[config.mk]
export PLATFORM = asap7
export DESIGN_NAME = router_port_reader
export DESIGN_NICKNAME = d
export VERILOG_FILES = /design/src/rtl/router_pkg.sv /design/src/rtl/router_reader_buf.sv /design/src/rtl/router_port_reader.sv
export SDC_FILE = /design/constraint.sdc
export NUM_CORES = 1
export LEC_CHECK = 0
export BUFFER_PORTS_ARGS = -buffer_cell BUFx2_ASAP7_75t_R
export CORE_ASPECT_RATIO = 1.4
export CORE_UTILIZATION = 56
export CORNER = BC
export CTS_BUF_LIST = BUFx4_ASAP7_75t_R BUFx8_ASAP7_75t_R BUFx16f_ASAP7_75t_R
export DETAILED_ROUTE_END_ITERATION = 12
export PLACE_DENSITY = 0.77
export SETUP_SLACK_MARGIN = 15.0
export SYNTH_ARGS = -nofsm -noshare
export SYNTH_HDL_FRONTEND = slang
export SYNTH_SLANG_ARGS = --single-unit
[constraint.sdc]
# times in ps, capacitances in fF
create_clock -name clock -period 210 [get_ports clock]
set_input_delay 31.5 -clock clock [delete_from_list [all_inputs] [get_ports clock]]
set_output_delay 31.5 -clock clock [all_outputs]
set_load 2 [all_outputs]
[src/rtl/router_pkg.sv]
// Shared definitions for the router port reader: header field layout,
// reader FSM states and router timing constants.
package router_pkg;

   // Header byte layout: {len[7:2], addr[1:0]}
   localparam int LEN_MSB  = 7;
   localparam int LEN_LSB  = 2;
   localparam int ADDR_MSB = 1;
   localparam int ADDR_LSB = 0;

   // Router soft-resets a port FIFO that is left unread this many cycles
   localparam int SOFT_RESET_CYCLES = 30;

   typedef enum logic [2:0] {
      IDLE     = 3'd0,
      HDR_WAIT = 3'd1,
      BODY     = 3'd2,
      ABORT    = 3'd3,
      DRAIN    = 3'd4
   } rd_state_e;

   function automatic logic [5:0] hdr_len(input logic [7:0] hdr);
      return hdr[LEN_MSB:LEN_LSB];
   endfunction

   function automatic logic [1:0] hdr_addr(input logic [7:0] hdr);
      return hdr[ADDR_MSB:ADDR_LSB];
   endfunction

endpackage

[src/rtl/router_reader_buf.sv]
// Two-entry output buffer for the port reader. Each entry carries
// {last, first, err, data}. Push and pop may share a cycle even when full.
module router_reader_buf #(
   parameter int W = 11
) (
   input  logic         clock,
   input  logic         resetn,
   input  logic         push,
   input  logic [W-1:0] wdata,
   input  logic         pop,
   output logic [W-1:0] rdata,
   output logic         full,
   output logic         empty,
   output logic [1:0]   count
);

   logic [1:0][W-1:0] mem_q;
   logic              wptr_q;
   logic              rptr_q;
   logic [1:0]        cnt_q;
   logic              do_push;
   logic              do_pop;

   assign do_pop  = pop & (cnt_q != 2'd0);
   assign do_push = push & ((cnt_q != 2'd2) | do_pop);

   assign rdata = mem_q[rptr_q];
   assign full  = (cnt_q == 2'd2);
   assign empty = (cnt_q == 2'd0);
   assign count = cnt_q;

   // Storage, pointers and occupancy
   always_ff @(posedge clock or negedge resetn) begin
      if (!resetn) begin
         mem_q  <= '0;
         wptr_q <= 1'b0;
         rptr_q <= 1'b0;
         cnt_q  <= 2'd0;
      end else begin
         if (do_push) begin
            mem_q[wptr_q] <= wdata;
            wptr_q        <= ~wptr_q;
         end
         if (do_pop)
            rptr_q <= ~rptr_q;
         case ({do_push, do_pop})
            2'b10:   cnt_q <= cnt_q + 2'd1;
            2'b01:   cnt_q <= cnt_q - 2'd1;
            default: cnt_q <= cnt_q;
         endcase
      end
   end

endmodule

[src/rtl/router_port_reader.sv]
// Destination-side reader for one router output port. Pops header,
// payload and parity from the port FIFO and re-emits them as a
// valid/ready byte stream with first/last/err markers.
// Optional: define ROUTER_READER_PARITY_CHECK_EN to check the parity byte.
module router_port_reader
   import router_pkg::*;
#(
   parameter int         DATA_W    = 8,
   parameter logic [1:0] PORT_ADDR = 2'b00,
   parameter int         STALL_MAX = 32,
   parameter int         CNT_W     = 16
) (
   input  logic              clock,
   input  logic              resetn,
   input  logic              vld_out,
   input  logic [DATA_W-1:0] data_out,
   output logic              read_enb,
   output logic [DATA_W-1:0] m_data,
   output logic              m_valid,
   input  logic              m_ready,
   output logic              m_first,
   output logic              m_last,
   output logic              m_err,
   output logic              busy,
   output logic [CNT_W-1:0]  pkt_cnt,
   output logic [7:0]        err_cnt
);

   localparam int BW = DATA_W + 3;
   localparam int SW = $clog2(STALL_MAX + 1);

   rd_state_e         state_q;
   logic [6:0]        rd_left_q;     // reads still to issue (len + parity)
   logic              rd_pend_q;     // a read issued last cycle returns now
   logic              last_pend_q;   // that returning read is the parity byte
   logic [SW-1:0]     stall_q;
   logic [1:0]        addr_q;
   logic [CNT_W-1:0]  pkt_cnt_q;
   logic [7:0]        err_cnt_q;

   logic              buf_push;
   logic [BW-1:0]     buf_wdata;
   logic              buf_pop;
   logic [BW-1:0]     buf_rdata;
   logic              buf_full;
   logic              buf_empty;
   logic [1:0]        buf_cnt;

   logic [7:0]        hdr;
   logic              can_rd;
   logic              addr_bad;
   logic              last_err;
   logic              acc_last;

   assign hdr = data_out[7:0];

   // One free slot must remain for every read still in flight
   assign can_rd = ({1'b0, buf_cnt} + {2'b00, rd_pend_q}) < 3'd2;

   // Reset gates the request so it drops immediately, not at the next edge
   assign read_enb = resetn & vld_out & can_rd &
                     ((state_q == IDLE) | ((state_q == BODY) & (rd_left_q != 7'd0)));

   assign addr_bad = (addr_q != PORT_ADDR);

`ifdef ROUTER_READER_PARITY_CHECK_EN
   logic [DATA_W-1:0] par_q;

   // Running XOR over header and payload; parity byte itself is excluded
   always_ff @(posedge clock or negedge resetn) begin
      if (!resetn)
         par_q <= '0;
      else if (state_q == HDR_WAIT)
         par_q <= data_out;
      else if (rd_pend_q && !last_pend_q)
         par_q <= par_q ^ data_out;
   end

   assign last_err = addr_bad | (par_q != data_out);
`else
   assign last_err = addr_bad;
`endif

   // Select what enters the buffer: header, returning byte, or abort marker
   always_comb begin
      buf_push  = 1'b0;
      buf_wdata = '0;
      if (state_q == HDR_WAIT) begin
         buf_push  = 1'b1;
         buf_wdata = {1'b0, 1'b1, 1'b0, data_out};
      end else if (rd_pend_q) begin
         buf_push  = 1'b1;
         buf_wdata = {last_pend_q, 1'b0, last_pend_q & last_err, data_out};
      end else if ((state_q == ABORT) && !buf_full) begin
         buf_push  = 1'b1;
         buf_wdata = {1'b1, 1'b0, 1'b1, {DATA_W{1'b0}}};
      end
   end

   router_reader_buf #(
      .W (BW)
   ) u_buf (
      .clock  (clock),
      .resetn (resetn),
      .push   (buf_push),
      .wdata  (buf_wdata),
      .pop    (buf_pop),
      .rdata  (buf_rdata),
      .full   (buf_full),
      .empty  (buf_empty),
      .count  (buf_cnt)
   );

   assign buf_pop  = m_ready & ~buf_empty;
   assign acc_last = buf_pop & buf_rdata[BW-1];

   assign m_valid = ~buf_empty;
   assign m_data  = buf_empty ? '0 : buf_rdata[DATA_W-1:0];
   assign m_err   = ~buf_empty & buf_rdata[DATA_W];
   assign m_first = ~buf_empty & buf_rdata[DATA_W+1];
   assign m_last  = ~buf_empty & buf_rdata[DATA_W+2];

   assign busy    = (state_q != IDLE);
   assign pkt_cnt = pkt_cnt_q;
   assign err_cnt = err_cnt_q;

   // Packet FSM with read bookkeeping, stall watchdog and packet counters
   always_ff @(posedge clock or negedge resetn) begin
      if (!resetn) begin
         state_q     <= IDLE;
         rd_left_q   <= 7'd0;
         rd_pend_q   <= 1'b0;
         last_pend_q <= 1'b0;
         stall_q     <= '0;
         addr_q      <= 2'b00;
         pkt_cnt_q   <= '0;
         err_cnt_q   <= 8'd0;
      end else begin
         rd_pend_q   <= read_enb;
         last_pend_q <= read_enb & (state_q == BODY) & (rd_left_q == 7'd1);
         case (state_q)
            IDLE: begin
               if (read_enb)
                  state_q <= HDR_WAIT;
            end
            HDR_WAIT: begin
               rd_left_q <= {1'b0, hdr_len(hdr)} + 7'd1;
               addr_q    <= hdr_addr(hdr);
               stall_q   <= '0;
               state_q   <= BODY;
            end
            BODY: begin
               if (read_enb) begin
                  rd_left_q <= rd_left_q - 7'd1;
                  stall_q   <= '0;
               end else if (!vld_out && (rd_left_q != 7'd0)) begin
                  stall_q <= stall_q + 1'b1;
                  if (stall_q + 1'b1 == SW'(STALL_MAX))
                     state_q <= ABORT;
               end
               if (rd_pend_q && last_pend_q)
                  state_q <= DRAIN;
            end
            ABORT: begin
               if (!rd_pend_q && !buf_full)
                  state_q <= DRAIN;
            end
            DRAIN: begin
               if (acc_last) begin
                  pkt_cnt_q <= pkt_cnt_q + 1'b1;
                  if (buf_rdata[DATA_W] && (err_cnt_q != 8'hFF))
                     err_cnt_q <= err_cnt_q + 8'd1;
                  state_q <= IDLE;
               end
            end
            default: state_q <= IDLE;
         endcase
      end
   end

endmodule

Word level (Yosys, flattened, before mapping)
Cells that the tools add are included.
{ "op_classes": {"n_addsub": 8, "order_cmp": 4, "n_eq_ne": 19, "muxes": 26, "n_bitwise": 19, "reduce_logical": 22} }
{ "op_table": {"columns": ["operator", "n"], "rows": [
  ["two-way mux 11 bit", 6],
  ["bitwise mux 22 bit", 1],
  ["two-way mux 3 bit", 7],
  ["adder 16 x 1 -> 16 bit, second input constant", 1],
  ["case mux 3 bit (5 select lines)", 1],
  ["bitwise AND 1 bit", 14],
  ["case mux 7 bit (2 select lines)", 1],
  ["two-way mux 6 bit", 2],
  ["case mux 6 bit (2 select lines)", 1],
  ["demux 11 bit (select 1 bit)", 1],
  ["adder 8 x 1 -> 8 bit, second input constant", 1],
  ["two-way mux 8 bit", 1],
  ["!= test 2 bit, second input constant", 4],
  ["!= test 8 bit, second input constant", 1],
  ["nonzero test 2 bit", 4],
  ["adder 6 x 1 -> 7 bit, second input constant", 1],
  ["equality test 7 x 1 -> 1 bit, second input constant", 1],
  ["two-way mux 7 bit", 1],
  ["nonzero test 7 bit", 1],
  ["subtractor 7 x 1 -> 7 bit, second input constant", 1],
  ["adder 6 x 1 -> 6 bit, second input constant", 1],
  ["equality test 3 x 2 -> 1 bit, second input constant", 2],
  ["equality test 6 bit, second input constant", 1],
  ["logical AND 1 bit", 6],
  ["24 further kinds", 37]
]} }
{ "word_totals": {"register_bits": 70, "inputBits": 12, "output_inout_bits": 38, "word_cells": 111} }

Longest topological paths before layout
Gate-level depths: netlist of the first run.
{ "depth": {"ltp_word": 9, "depth_mapped": 7, "ltp_nobuf": 6} }

Hierarchy
Synthesis of the first run repeated with hierarchy kept, for this count alone.
{ "hier_totals": {"cells_unflattened": 435, "area_unflattened_um2": 60.609} }
{ "modules_own_cells": {"columns": ["mod", "instances", "cells_per_inst", "area_each_um2", "seq_area_each_um2"], "rows": [
  ["router_port_reader", 1, 298, 40.664, 16.680],
  ["router_reader_buf", 1, 137, 19.945, 9.856]
]} }

Least setup slack after synthesis of the first run
OpenSTA, ideal clock, no wires.
{ "synth_timing": {"path_kind": "flip-flop to flip-flop", "startpoint": "register state_q[1]", "endpoint": "register u_buf.mem_q[11] in the netlist's numbering", "setup_ps": 14.8, "arrival_ps": 189.1, "required_time_ps": 195.2, "slack_ps": 6.2, "path_stages_with_launch": 7, "n_path_buf": 1, "synth_period_minus_slack_ps": 203.8, "cell_sequence": "DFFASRHQNx1 INVx1 OR3x2 NAND2x1 BUFx3 AND5x1 AO21x1"} }
{ "synth_via": {"elab_chain_cells": 6, "word_cells_on_any_way": 9, "classes_between": "2 x eq/ne; 5 x mux; 1 x bitwise; 1 x reduce/logical"} }
{ "synth_lines": {"columns": ["element", "line", "text"], "rows": [
  ["start: declaration", "router_port_reader.sv:32", "rd_state_e state_q;"],
  ["start signal: assignment", "router_port_reader.sv:130", "state_q <= IDLE;"],
  ["start signal: assignment", "router_port_reader.sv:144", "state_q <= HDR_WAIT;"],
  ["start signal: assignment", "router_port_reader.sv:150", "state_q <= BODY;"],
  ["equality test 3 x 2 -> 1 bit", "router_port_reader.sv:94", "end else if ((state_q == ABORT) && !buf_full) begin"],
  ["logical AND 1 bit", "router_port_reader.sv:94", null],
  ["two-way mux 1 bit", "router_port_reader.sv:94", null],
  ["two-way mux 1 bit", "router_port_reader.sv:91", "end else if (rd_pend_q) begin"],
  ["two-way mux 1 bit", "router_port_reader.sv:88", "if (state_q == HDR_WAIT) begin"],
  ["bitwise AND 1 bit", "router_reader_buf.sv:25", "assign do_push = push & ((cnt_q != 2'd2) | do_pop);"],
  ["end signal: indexed assignment", "router_reader_buf.sv:41", "mem_q[wptr_q] <= wdata;"],
  ["end: declaration", "router_reader_buf.sv:17", "logic [1:0][W-1:0] mem_q;"]
]} }
Several ways; a longest one is shown, not always the timed one.
A chain may end at the register's enable or synchronous reset.

Worst setup path after layout of the first run
{ "layout_timing": {"startpoint": "register u_buf.rptr_q", "endpoint": "register err_cnt_q[6] (netlist: err_cnt[6])"} }
{ "layout_via": {"elab_chain_cells": 4, "word_cells_on_any_way": 5, "classes_between": "2 x mux; 1 x bitwise; 2 x reduce/logical"} }
{ "layout_lines": {"columns": ["element", "line", "text"], "rows": [
  ["start: declaration", "router_reader_buf.sv:19", "logic rptr_q;"],
  ["start signal: assignment", "router_reader_buf.sv:45", "rptr_q <= ~rptr_q;"],
  ["two-way mux 11 bit (implied by the code) (*) (2 in series)", "router_reader_buf.sv:27", "assign rdata = mem_q[rptr_q];"],
  ["bitwise AND 1 bit or logical AND 1 bit (tied branches)", "router_port_reader.sv:115, router_port_reader.sv:171", null],
  ["AND reduction 3 bit (no line) (*)", null, null],
  ["end signal: assignment", "router_port_reader.sv:172", "err_cnt_q <= err_cnt_q + 8'd1;"],
  ["end: declaration", "router_port_reader.sv:39", "logic [7:0] err_cnt_q;"]
]} }
Every way passes the cells marked *; elsewhere a longest branch is shown, timed or not. The select of a mux whose other input is x is not followed.

==> summary.txt, run 1 <==
Run status
  • Outcome: complete, but fails checks
  • Failing checks: negative setup slack

Yosys
  • Post-Syn Area: 59.72 um2
  • YS warnings: 1
  • Yosys reg bits: 70
  • Yosys cell types: 33
  • Ys async rst share: 100.0%
  • Post-Syn Area per Cell: 0.1402 um2
  • Top_reg_cell synth: DFFASRHQNx1
  • Sequential area share after synthesis: 44.43%
  • Syn Inst Count: 426

Route
  • Routed vias: 4779
  • M3 routed WL: 780 um
  • Initial DRC Count: 100
  • DRC violations left: 0
  • Via-per-instance ratio: 6.876
  • Routed WL: 1.373 mm
  • Wl on M2: 399 um
  • DR pass1 iterations: 4
  • DR WL M4: 134 um
  • DR WL/cell: 1.976 um
  • Max layer used: M5
  • Post-DRT Antenna Nets: 0

Final layout
  • Area grow syn2layout: 33.03%
  • Design area: 79.45 um2
  • Layout fillers: 467
  • Fraction of layout instances using a drive strength above 1: 39.54%
  • N_diodes: 0
  • Post-layout net count: 615

Global routing
  • Pin count of the biggest net entering global routing: 71
  • Number of global-route vias before repair: 4339
  • First-pass GRT wire length: 2.033 mm
  • Overall global routing resource usage: 10.56%
  • Total gr overflow: 0

Clock tree
  • Clock-pin slew on the worst setup and hold paths: 18 ps
  • CTS root buf: BUFx4
  • CTS tree: built
  • H-tree Lvls: 3
  • Latest clock arrival within the worst-skew pair: 47 ps
  • CTS Buffer Depth: 2
  • TritonCTS buffer count: 9
  • Number of clock sinks: 70

Pwr
  • Maximum vdd drop: 0.009380 V
  • Switching fraction of total power: 41.43%
  • Flop pwr share: 26.7%
  • Clock Power Share: 11.4%
  • Internal power consumption: 1.655 mW
  • NetSw: 1.171 mW
  • Pwr Density: 35560 mW/mm2
  • Leakage power: 44.78 nW
  • Comb power frac: 62.0%

STA
  • Setup violators final: 16
  • Fin crit share: 103.5%
  • Slew at the pin with the worst max-slew slack: 180.5 ps
  • RSZ-0062 raised after global routing: yes
  • Worst-case clock skew: 3.575 ps
  • PnR worst setup slack: -7.263 ps
  • Final Max Slew Viols: 0
  • Slew headroom: 43.60%
  • Final hold violation count: 0
  • Minimum clock period: 217.3 ps
  • Fmax: 4603 MHz
  • Setup_tns: -60.65 ps

Critical path
  • Worst Path Buf+Inv: 4
  • Critical Path Sink: err_cnt[6]
  • WP data required: 245 ps
  • CP dominant cell by count: BUFx6f
  • Slowest CP cell: DFFASRHQNx1
  • Critical path startpoint: u_buf.rptr_q
  • Cell depth of the worst flop-to-flop path: 8
  • CP Launch Type: flop
  • Setup slack, reg-to-reg: -7 ps
  • Worst r2r dst: err_cnt[6]
  • Max incr delay on CP: 53 ps
  • Critical path fanouts, max: 6
  • CP Cell Sequence: BUFx6f > INVx3 > AO221x1 > INVx2 > AND4x2 > BUFx6f > AO21x1 > OA21x2
  • CP Capture Type: flop
  • CP arrival: 252 ps
  • Reg2Reg Launch Point: u_buf.rptr_q
  • Critical Path Stages: 8
  • CP Class: reg -> reg
  • Family with the most delay on the worst path: buffers and inverters

Placed design
  • Post-DP HPWL: 856.1 um
  • GPL Wtd Cong: 0.5453
  • Placed Area: 69.15 um2
  • Port bufs: 49

Floorplan
  • Core area: 103.3 um2
  • Die Wd: 10.73 um
  • Initial Util: 57.82%
  • Num rows: 44
  • Die Ht: 14.22 um
  • # IOs: 50
  • Die Area: 152.5 um2

Worst hold path
  • Min-Delay Path Class: in -> reg

Run
  • Max-cap violation count: 0
-- sequential cells by signal (all words and copies together) (netlist names) --
name	flops
err_cnt	8
rd_left_q	7
stall_q	6
u_buf.count	2
u_buf.rptr_q	1
last_pend_q	1
pkt_cnt	16
rd_pend_q	1
addr_q	2
u_buf.wptr_q	1
u_buf.mem_q	22
state_q	3
-- layout make-up --
cell class                      count  area (um2)  share of cell area [%]
Clock buffer                       11       1.196                   1.505
Timing Repair Buffer              118       10.92                   13.75
Inverter                           67       3.062                   3.854
Multi-Input combinational cell    267       31.83                   40.06
Tap cell                           88       2.566                   3.230
Tie cell                           70       3.062                   3.854
Clock inverter                      4      0.2770                  0.3487
Sequential cell                    70       26.54                   33.40
-- cells by family after synthesis --
family / share of synthesized area (%)
other cells: 0.07324
compound gates: 17.11
simple gates: 22.85
flops: 44.43
buf+inv: 8.374
xor+xnor: 7.153
-- worst min path at each step --
stage / depth (start not counted) / end / slack, ps / startpoint
floorplan: 0 / addr_q[0] / 15 / resetn
CTS: 2 / addr_q[1] / 2 / data_out[1]
global route: 2 / addr_q[0] / 2 / data_out[0]
global placement: 1 / u_buf.mem_q[9] / 41 / u_buf.mem_q[9]
finish: 2 / addr_q[0] / 4 / data_out[0]
detailed placement: 1 / u_buf.mem_q[9] / 42 / u_buf.mem_q[9]
-- timing repair --
action	in CTS	in global routing
hold buffers	0	1
pin swaps	55	37
resized for setup	45	30
setup buffers	23	16
endpoints found under the setup margin	60	68
cloned	6	2
endpoints found under the hold margin	0	1
-- worst register-to-register path: cells and delay by family, from the launching register on --
| family | cells | stage delay, ps |
|---|---|---|
| AOI/OAI and AO/OA | 3 | 56 |
| and+or+nand+nor | 1 | 36 |
| buffers and inverters | 4 | 59 |
| DFF | 1 | 53 |
-- power groups by stage --
stage / Sequential (mW) / Combinational, mW / Clock [mW]
detailed placement: 0.773 / 1.29 / 0
CTS: 0.755 / 1.56 / 0.320
floorplan: 0.768 / 1.05 / 0
finish: 0.753 / 1.75 / 0.321
global route: 0.761 / 1.80 / 0.334
global placement: 0.768 / 1.27 / 0
-- per-stage QoR --
stage | total power, mW | util [%] | setup WS (ps) | hold slack (ps) | std cells
4_1_cts | 2.638 | 74.22 | -2.043 | 1.630 | 676
6_report | 2.825 | 76.92 | -7.263 | 3.898 | 695
3_3_place_gp | 2.039 | 66.95 | -1.562 | 41.23 | 632
2_1_floorplan | 1.816 | - | 11.42 | 14.60 | 495
3_5_place_dp | 2.062 | 66.95 | -5.947 | 42.27 | 632
5_1_grt | 2.896 | 76.92 | -10.42 | 1.802 | 695
-- layout by cell type, fill, tap and decap left out, types with 3 or more instances in the layout --
master and n:
OR4x1 10, AO21x1 35, XNOR2x2 17, AOI21x1 7, NAND3x2 3, NOR2x1 11, OR3x1 18, DFFASRHQNx1 70
INVx1 61, AND5x1 5, AND3x4 3, OR3x2 4, OAI21x1 8, NAND2x1 24, INVx2 6, OAI22x1 3
OA211x2 14, AND2x2 13, NAND2x2 5, AND3x1 7, BUFx2 39, BUFx6f 16, AO32x1 5, BUFx4 10
TIEHIx1 70, AO22x1 3, OR2x2 4, XNOR2x1 7, BUFx3 60, AND4x1 19, AND5x2 11, OA21x2 13
AND3x2 3
-- Yosys cell counts, drive strengths merged (3+ instances only) --
master,count,area share (%)
AND5,16,3.1
OR3,21,3.1
OA21,13,2.2
OAI21,8,1.6
AO32,5,0.98
AND2,15,2.2
AO21,35,5.1
OR4,10,1.7
NOR2,12,1.8
OR2,4,0.59
AOI21,7,1.4
XNOR2,24,6.6
INV,67,5.0
OAI22,3,0.73
DFFASRHQN,70,44
AO22,4,0.88
BUF,25,3.4
NAND2,28,4.1
AND4,20,3.4
OA211,14,2.7
AND3,13,1.9
-- layer usage --
metal / up-vias / GRT usage (%)
M7: - / 0
M6: 0 / 0
M5: 0 / 3.443
M4: 66 / 2.928
M3: 350 / 24.23
M2: 2614 / 20.41
M1: 1749 / -
Power figures use the tool's default switching activity.
==> run 2: changes to the inputs <==
==> constraint.sdc (replaced) <==
# times in ps, capacitances in fF
create_clock -name clock -period 250 [get_ports clock]
set_input_delay 37.5 -clock clock [delete_from_list [all_inputs] [get_ports clock]]
set_output_delay 37.5 -clock clock [all_outputs]
set_load 2 [all_outputs]
==> run 2 against run 1 <==
  * Clock skew shrank 0.69 ps
  * The flow now finishes without violations
  * Final area shrank 11%
  * Global-route usage shrank 1.1 points
  * Total power shrank 28%
==> summary.txt, run 2 (synthesis results as in run 1) <==
Critical path
  • CP Launch Type: flop
  • Critical path fanouts, max: 4
  • Family with the most delay on the worst path: simple AND/OR/NAND/NOR gates
  • CP arrival: 196 ps
  • Slowest CP cell: DFFASRHQNx1
  • Worst Path Buf+Inv: 1
  • CP Cell Sequence: AND3x2 > AND2x2 > OA21x2 > NOR2x1 > BUFx2
  • Max incr delay on CP: 51 ps
  • WP data required: 213 ps
  • CP Capture Type: output pin
  • CP Class: reg -> out

Final layout
  • Most frequent cells in the layout: DFFASRHQNx1, TIEHIx1, INVx1
  • Biggest register: u_buf.mem_q
  • Area grow syn2layout: 18.41%
  • N_diodes: 0
  • Max reg flops: 22
  • Fraction of layout instances using a drive strength above 1: 29.39%
  • Post-layout net count: 565

Placed design
  • Post-DP HPWL: 828.2 um
  • Port bufs: 49
  • GPL Wtd Cong: 0.5506
  • Placement Setup Slack: 25.51 ps

Global routing
  • Number of global-route vias before repair: 4040
  • Pin count of the biggest net entering global routing: 71
  • Total gr overflow: 0
  • First-pass GRT wire length: 1.826 mm
  • Overall global routing resource usage: 9.446%

Clock tree
  • Number of clock sinks: 70
  • H-tree Lvls: 3
  • Hold_buf cts: 0
  • Clock-pin slew on the worst setup and hold paths: 17 ps
  • CTS root buf: BUFx4
  • TritonCTS buffer count: 9
  • CTS tree: built
  • CTS Buffer Depth: 2
  • Latest clock arrival within the worst-skew pair: 47 ps

Floorplan
  • Die Ht: 14.22 um
  • Die Area: 152.5 um2
  • # IOs: 50
  • Core area: 103.3 um2
  • Num rows: 44
  • Initial Util: 57.82%
  • Die Wd: 10.73 um

Route
  • Initial DRC Count: 96
  • Wl on M2: 373 um
  • DR pass1 iterations: 4
  • DR WL/cell: 1.754 um
  • DR WL M4: 95 um
  • M3 routed WL: 615 um
  • Via-per-instance ratio: 6.842
  • Routed vias: 4420
  • Post-DRT Antenna Nets: 0
  • DRC violations left: 0
  • Routed WL: 1.133 mm

Pwr
  • Comb power frac: 54.4%
  • Clock Power Share: 14.3%
  • Maximum vdd drop: 0.007797 V
  • Internal power consumption: 1.178 mW
  • Switching fraction of total power: 41.86%
  • NetSw: 0.8481 mW
  • Flop pwr share: 31.3%
  • Leakage power: 36.42 nW
  • Pwr Density: 28650 mW/mm2

Run
  • Max-cap violation count: 0

STA
  • PnR worst setup slack: 16.95 ps
  • RSZ-0062 raised after global routing: yes
  • Fmax: 4291 MHz
  • Setup_tns: 0 ps
  • Slew at the pin with the worst max-slew slack: 98.37 ps
  • Worst-case clock skew: 2.886 ps
  • Final hold violation count: 0
  • Final Max Slew Viols: 0
  • Fin crit share: 93.22%
  • Slew headroom: 69.26%
  • Minimum clock period: 233.1 ps
  • Setup violators final: 0

Worst hold path
  • Min-Delay Path Class: in -> reg

Run status
  • Outcome: finished clean
==> run 2: cell type report <==
class / count / area, um2
tap: 88 / 2.566
timing repair buffer: 72 / 5.730
clock buffer: 11 / 1.268
inverter: 67 / 2.989
tie: 70 / 3.062
multi-input combinational: 263 / 28.17
fill: 580 / 32.57
clock inverter: 5 / 0.3937
sequential: 70 / 26.54
==> run 2: worst reg2reg max path: cells and delay by family (launching register included) <==
family / cells / stage delay, ps
compound gates: 1 / 26
flops: 1 / 53
xor+xnor: 1 / 21
simple gates: 3 / 110
==> run 2: path summary, 6_finish.rpt <==
check / startpoint / to / slack [ps] / depth (start not counted)
max: rd_left_q[5] / read_enb / 17 / 5
min: data_out[0] / addr_q[0] / 6 / 2
max reg2reg: u_buf.rptr_q / pkt_cnt[11] / 27 / 5
min reg2reg: u_buf.mem_q[9] / u_buf.mem_q[9] / 43 / 1
max in group asynchronous: resetn / pkt_cnt[4] / 208 / 2
min in group asynchronous: resetn / state_q[1] / 13 / 2
==> run 2: through the flow <==
stage / utilization [%] / cell area, um2 / hold slack (ps) / power [mW] / cells
after floorplan: - / 62.74 / 20.60 / 1.521 / 495
after global placement: 65.64 / 67.80 / 41.56 / 1.664 / 617
after detailed placement: 65.64 / 67.80 / 42.50 / 1.680 / 617
after CTS: 68.25 / 70.49 / 4.612 / 2.014 / 644
after global routing: 68.46 / 70.71 / 3.641 / 2.091 / 646
final: 68.46 / 70.71 / 5.771 / 2.026 / 646
==> run 2: timing repair <==
item | CTS | global route
setup endpoints to repair | 10 | 2
setup buffers | 11 | 2
hold endpoints to repair | 0 | 0
pin swaps | 0 | 1
gates resized for setup | 1 | 2
==> run 2: routing by layer <==
layer | global-route usage [%] | share of wire [%] | vias to the layer above
M1 | - | - | 1645
M2 | 19.09 | 33 | 2484
M3 | 20.61 | 54 | 250
M4 | 2.061 | 8.4 | 41
M5 | 4.220 | 4.3 | 0
M6 | 0 | 0 | 0
M7 | 0 | 0 | -
==> run 2: power by group through the flow <==
stage          clock, mW  combinational (mW)  sequential (mW)
5_1_grt            0.306                1.14            0.641
3_5_place_dp           0                1.01            0.671
2_1_floorplan          0               0.877            0.644
4_1_cts            0.293                1.09            0.633
6_report           0.290                1.10            0.634
3_3_place_gp           0               0.999            0.666
==> run 3: changes to the inputs <==
--- a/config.mk
+++ b/config.mk
@@ -9,10 +9,13 @@
 export CORE_ASPECT_RATIO = 1.4
 export CORE_UTILIZATION = 56
 export CORNER = BC
-export CTS_BUF_LIST = BUFx4_ASAP7_75t_R BUFx8_ASAP7_75t_R BUFx16f_ASAP7_75t_R
+export CTS_BUF_LIST = BUFx2_ASAP7_75t_R BUFx4_ASAP7_75t_R BUFx8_ASAP7_75t_R
 export DETAILED_ROUTE_END_ITERATION = 12
 export PLACE_DENSITY = 0.77
 export SETUP_SLACK_MARGIN = 15.0
 export SYNTH_ARGS = -nofsm -noshare
 export SYNTH_HDL_FRONTEND = slang
+export SYNTH_HIERARCHICAL = 1
+export SYNTH_MINIMUM_KEEP_SIZE = 0
 export SYNTH_SLANG_ARGS = --single-unit
+export TNS_END_PERCENT = 50
==> run 3 against run 2 <==
  * Register-to-register slack got worse by 11 ps
  * Largest power group unchanged
  * Flip-flop and latch count did not move
  * Global-route usage fell by 0.22 points
  * Highest routed layer unchanged
  * Wire length fell by 2.4%
  * Cell count rose by 4.8%
  * Fmax fell by 0.42%
  * Clock-buffer cell count rose by 1
  * Sequential share of layout area fell by 1.3 points
  * Via count fell by 2.6%
  * Critical path type is now reg -> reg
  * Total power rose by 13%
  * Utilization rose by 0.45 points
  * Worst hold slack improved by 0.56 ps
==> summary.txt, run 3 <==
Floorplan
  • Initial Util: 57.02%
  • Die Area: 154.4 um2
  • Die Wd: 10.79 um
  • # IOs: 50
  • Die Ht: 14.31 um
  • Core area: 106.3 um2
  • Num rows: 45

Final layout
  • Most frequent cells in the layout: DFFASRHQNx1, TIEHIx1, INVx1
  • Fraction of layout instances using a drive strength above 1: 37.99%
  • Max reg flops: 22
  • Layout fillers: 575
  • Final instance count without filler cells: 677
  • Post-layout net count: 594
  • N_diodes: 0
  • Reg area: 26.54 um2
  • Area grow syn2layout: 20.86%
  • Area of the multi-input gates: 29.67 um2
  • Biggest register: u_buf/mem_q

Worst hold path
  • Min-Delay Path Class: in -> reg

Yosys
  • Post-synth top cells: DFFASRHQNx1, INVx1, NAND2x1, AND2x2, OA21x2
  • Post-Syn Area per Cell: 0.1393 um2
  • Ys async rst share: 100.0%
  • Area contributors post-synth: DFFASRHQNx1, NAND2x1, AND2x2
  • Dominant cell by count in the synthesized netlist: DFFASRHQNx1
  • Top cell type by total area after synthesis: DFFASRHQNx1
  • Post-Syn Area: 60.61 um2
  • Top_reg_cell synth: DFFASRHQNx1
  • Yosys reg bits: 70
  • YS warnings: 33
  • Yosys cell types: 41
  • Syn Inst Count: 435
  • Synth top area share: 43.78%
  • Sequential area share after synthesis: 43.78%

Route
  • DRC violations left: 0
  • Routed WL: 1.106 mm
  • Via-per-instance ratio: 6.357
  • Wl on M2: 370 um
  • Routed vias: 4304
  • Post-DRT Antenna Nets: 0
  • DR WL/cell: 1.634 um
  • DR WL M4: 88 um
  • DR pass1 iterations: 6
  • M3 routed WL: 597 um
  • Initial DRC Count: 136
  • Max layer used: M5

STA
  • Fin crit share: 93.62%
  • Slew at the pin with the worst max-slew slack: 99.91 ps
  • RSZ-0062 raised after global routing: yes
  • Minimum clock period: 234.0 ps
  • Min Hold Slack: 6.327 ps
  • Fmax: 4273 MHz
  • Worst-case clock skew: 3.101 ps
  • Final Max Slew Viols: 0
  • Final hold violation count: 0
  • Slew headroom: 68.78%
  • Setup violators final: 0

Pwr
  • Pwr Density: 31380 mW/mm2
  • Maximum vdd drop: 0.006751 V
  • Leakage power: 38.90 nW

Clock tree
  • Clock-pin slew on the worst setup and hold paths: 17 ps
  • CTS tree: built
  • CTS root buf: BUFx4
  • Number of clock sinks: 70
  • Latest clock arrival within the worst-skew pair: 47 ps
  • H-tree Lvls: 3
  • CTS Buffer Depth: 2
  • TritonCTS buffer count: 9

Critical path
  • Setup slack, reg-to-reg: 16 ps
  • Critical Path Sink: pkt_cnt[11]
  • CP Launch Type: flop
  • Worst r2r dst: pkt_cnt[11]
  • Cell depth of the worst flop-to-flop path: 8
  • CP arrival: 269 ps
  • Critical path startpoint: u_buf/rptr_q
  • CP Class: reg -> reg
  • CP Capture Type: flop
  • Reg2Reg Launch Point: u_buf/rptr_q
  • Critical path fanouts, max: 5
  • WP data required: 285 ps

Global routing
  • First-pass GRT wire length: 1.848 mm
  • Total gr overflow: 0
  • Pin count of the biggest net entering global routing: 71
  • Number of global-route vias before repair: 4066
  • Overall global routing resource usage: 9.222%

Placed design
  • GPL Wtd Cong: 0.5410
  • Dpl cells: 638
  • Post-DP HPWL: 812 um
  • Port bufs: 49

Run
  • Max-cap violation count: 0

Run status
  • Outcome: finished clean
-- run 3: cell count changes in the layout (fill, tap and decap cells not counted), moves of 4 or more --
cell     previous run  this run
BUFx3              20        31
AND3x1             12        24
AO21x2              0         9
OR3x1              19        15
AND4x1             19         6
AND2x2             15        34
OA211x2            14         3
OA21x2             13        28
OAI21x1             8         4
AND5x1             16         2
AO21x1             35        20
NAND2x1            28        38
-- run 3: layer usage --
layer / vias up / track usage (%)
M1: 1661 / -
M2: 2374 / 19.70
M3: 223 / 19.19
M4: 46 / 2.457
M5: 0 / 3.648
M6: 0 / 0
M7: - / 0
-- run 3: power breakdown --
group	leakage (nW)	switching, mW	internal (mW)	total, mW
Sequential	8.00	0.0971	0.553	0.650
Clock	0.995	0.148	0.108	0.256
Combinational	29.9	0.689	0.703	1.39
-- run 3: cells by family (layout without fill, tap and decap cells) --
family                 count (synthesis)  in the layout  synth area share [%]
AO/OA/AOI/OAI                         90             90                 16.67
XOR/XNOR                              24             24                 6.447
buffers and inverters                 83            167                 7.650
flip-flops                            70             70                 43.78
other                                  2             70                0.1443
AND/OR/NAND/NOR                      166            166                 25.31
-- run 3: how the worst min path moves through the flow --
| stage | cells after the start | startpoint | slack, ps | endpoint |
|---|---|---|---|---|
| finish | 2 | data_out[1] | 6 | addr_q[1] |
| detailed placement | 1 | err_cnt[7] | 40 | err_cnt[7] |
| global route | 2 | data_out[1] | 3 | addr_q[1] |
| CTS | 2 | data_out[1] | 5 | addr_q[1] |
| floorplan | 0 | resetn | 21 | addr_q[0] |
| global placement | 1 | err_cnt[7] | 39 | err_cnt[7] |
-- run 3: per-stage QoR --
step	utilization [%]	TNS, ps	setup slack (ps)	instance area (um2)	power [mW]
final	68.92	0	15.95	73.25	2.298
after global routing	68.92	0	9.214	73.25	2.387
after CTS	67.90	0	13.67	72.17	2.249
after detailed placement	65.31	0	1.296	69.42	1.951
after global placement	65.31	0	6.452	69.42	1.932
after floorplan	-	-4.081	-3.139	63.90	1.787
-- run 3: critical path: stages, from the launching register on --
cell and delay (ps):
DFFASRHQNx1 49, BUFx3 17, OA21x2 19, INVx1 6, OR5x1 29, OR5x2 42
BUFx6f 15, OR3x1 23, XNOR2x2 22
-- run 3: timing repair --
action,in CTS,in global routing
endpoints found under the setup margin,28,23
gates resized for setup,5,9
cloned,0,0
setup buffers,14,9
pin swaps,3,3
hold buffers,0,0
-- run 3: area by class of cell --
type / instances / area share (%)
clock buffer: 12 / 1.553
multi-input combinational: 280 / 40.51
inverter: 67 / 4.240
clock inverter: 4 / 0.3782
tap: 90 / 3.583
timing repair buffer: 84 / 9.335
sequential: 70 / 36.23
tie: 70 / 4.180
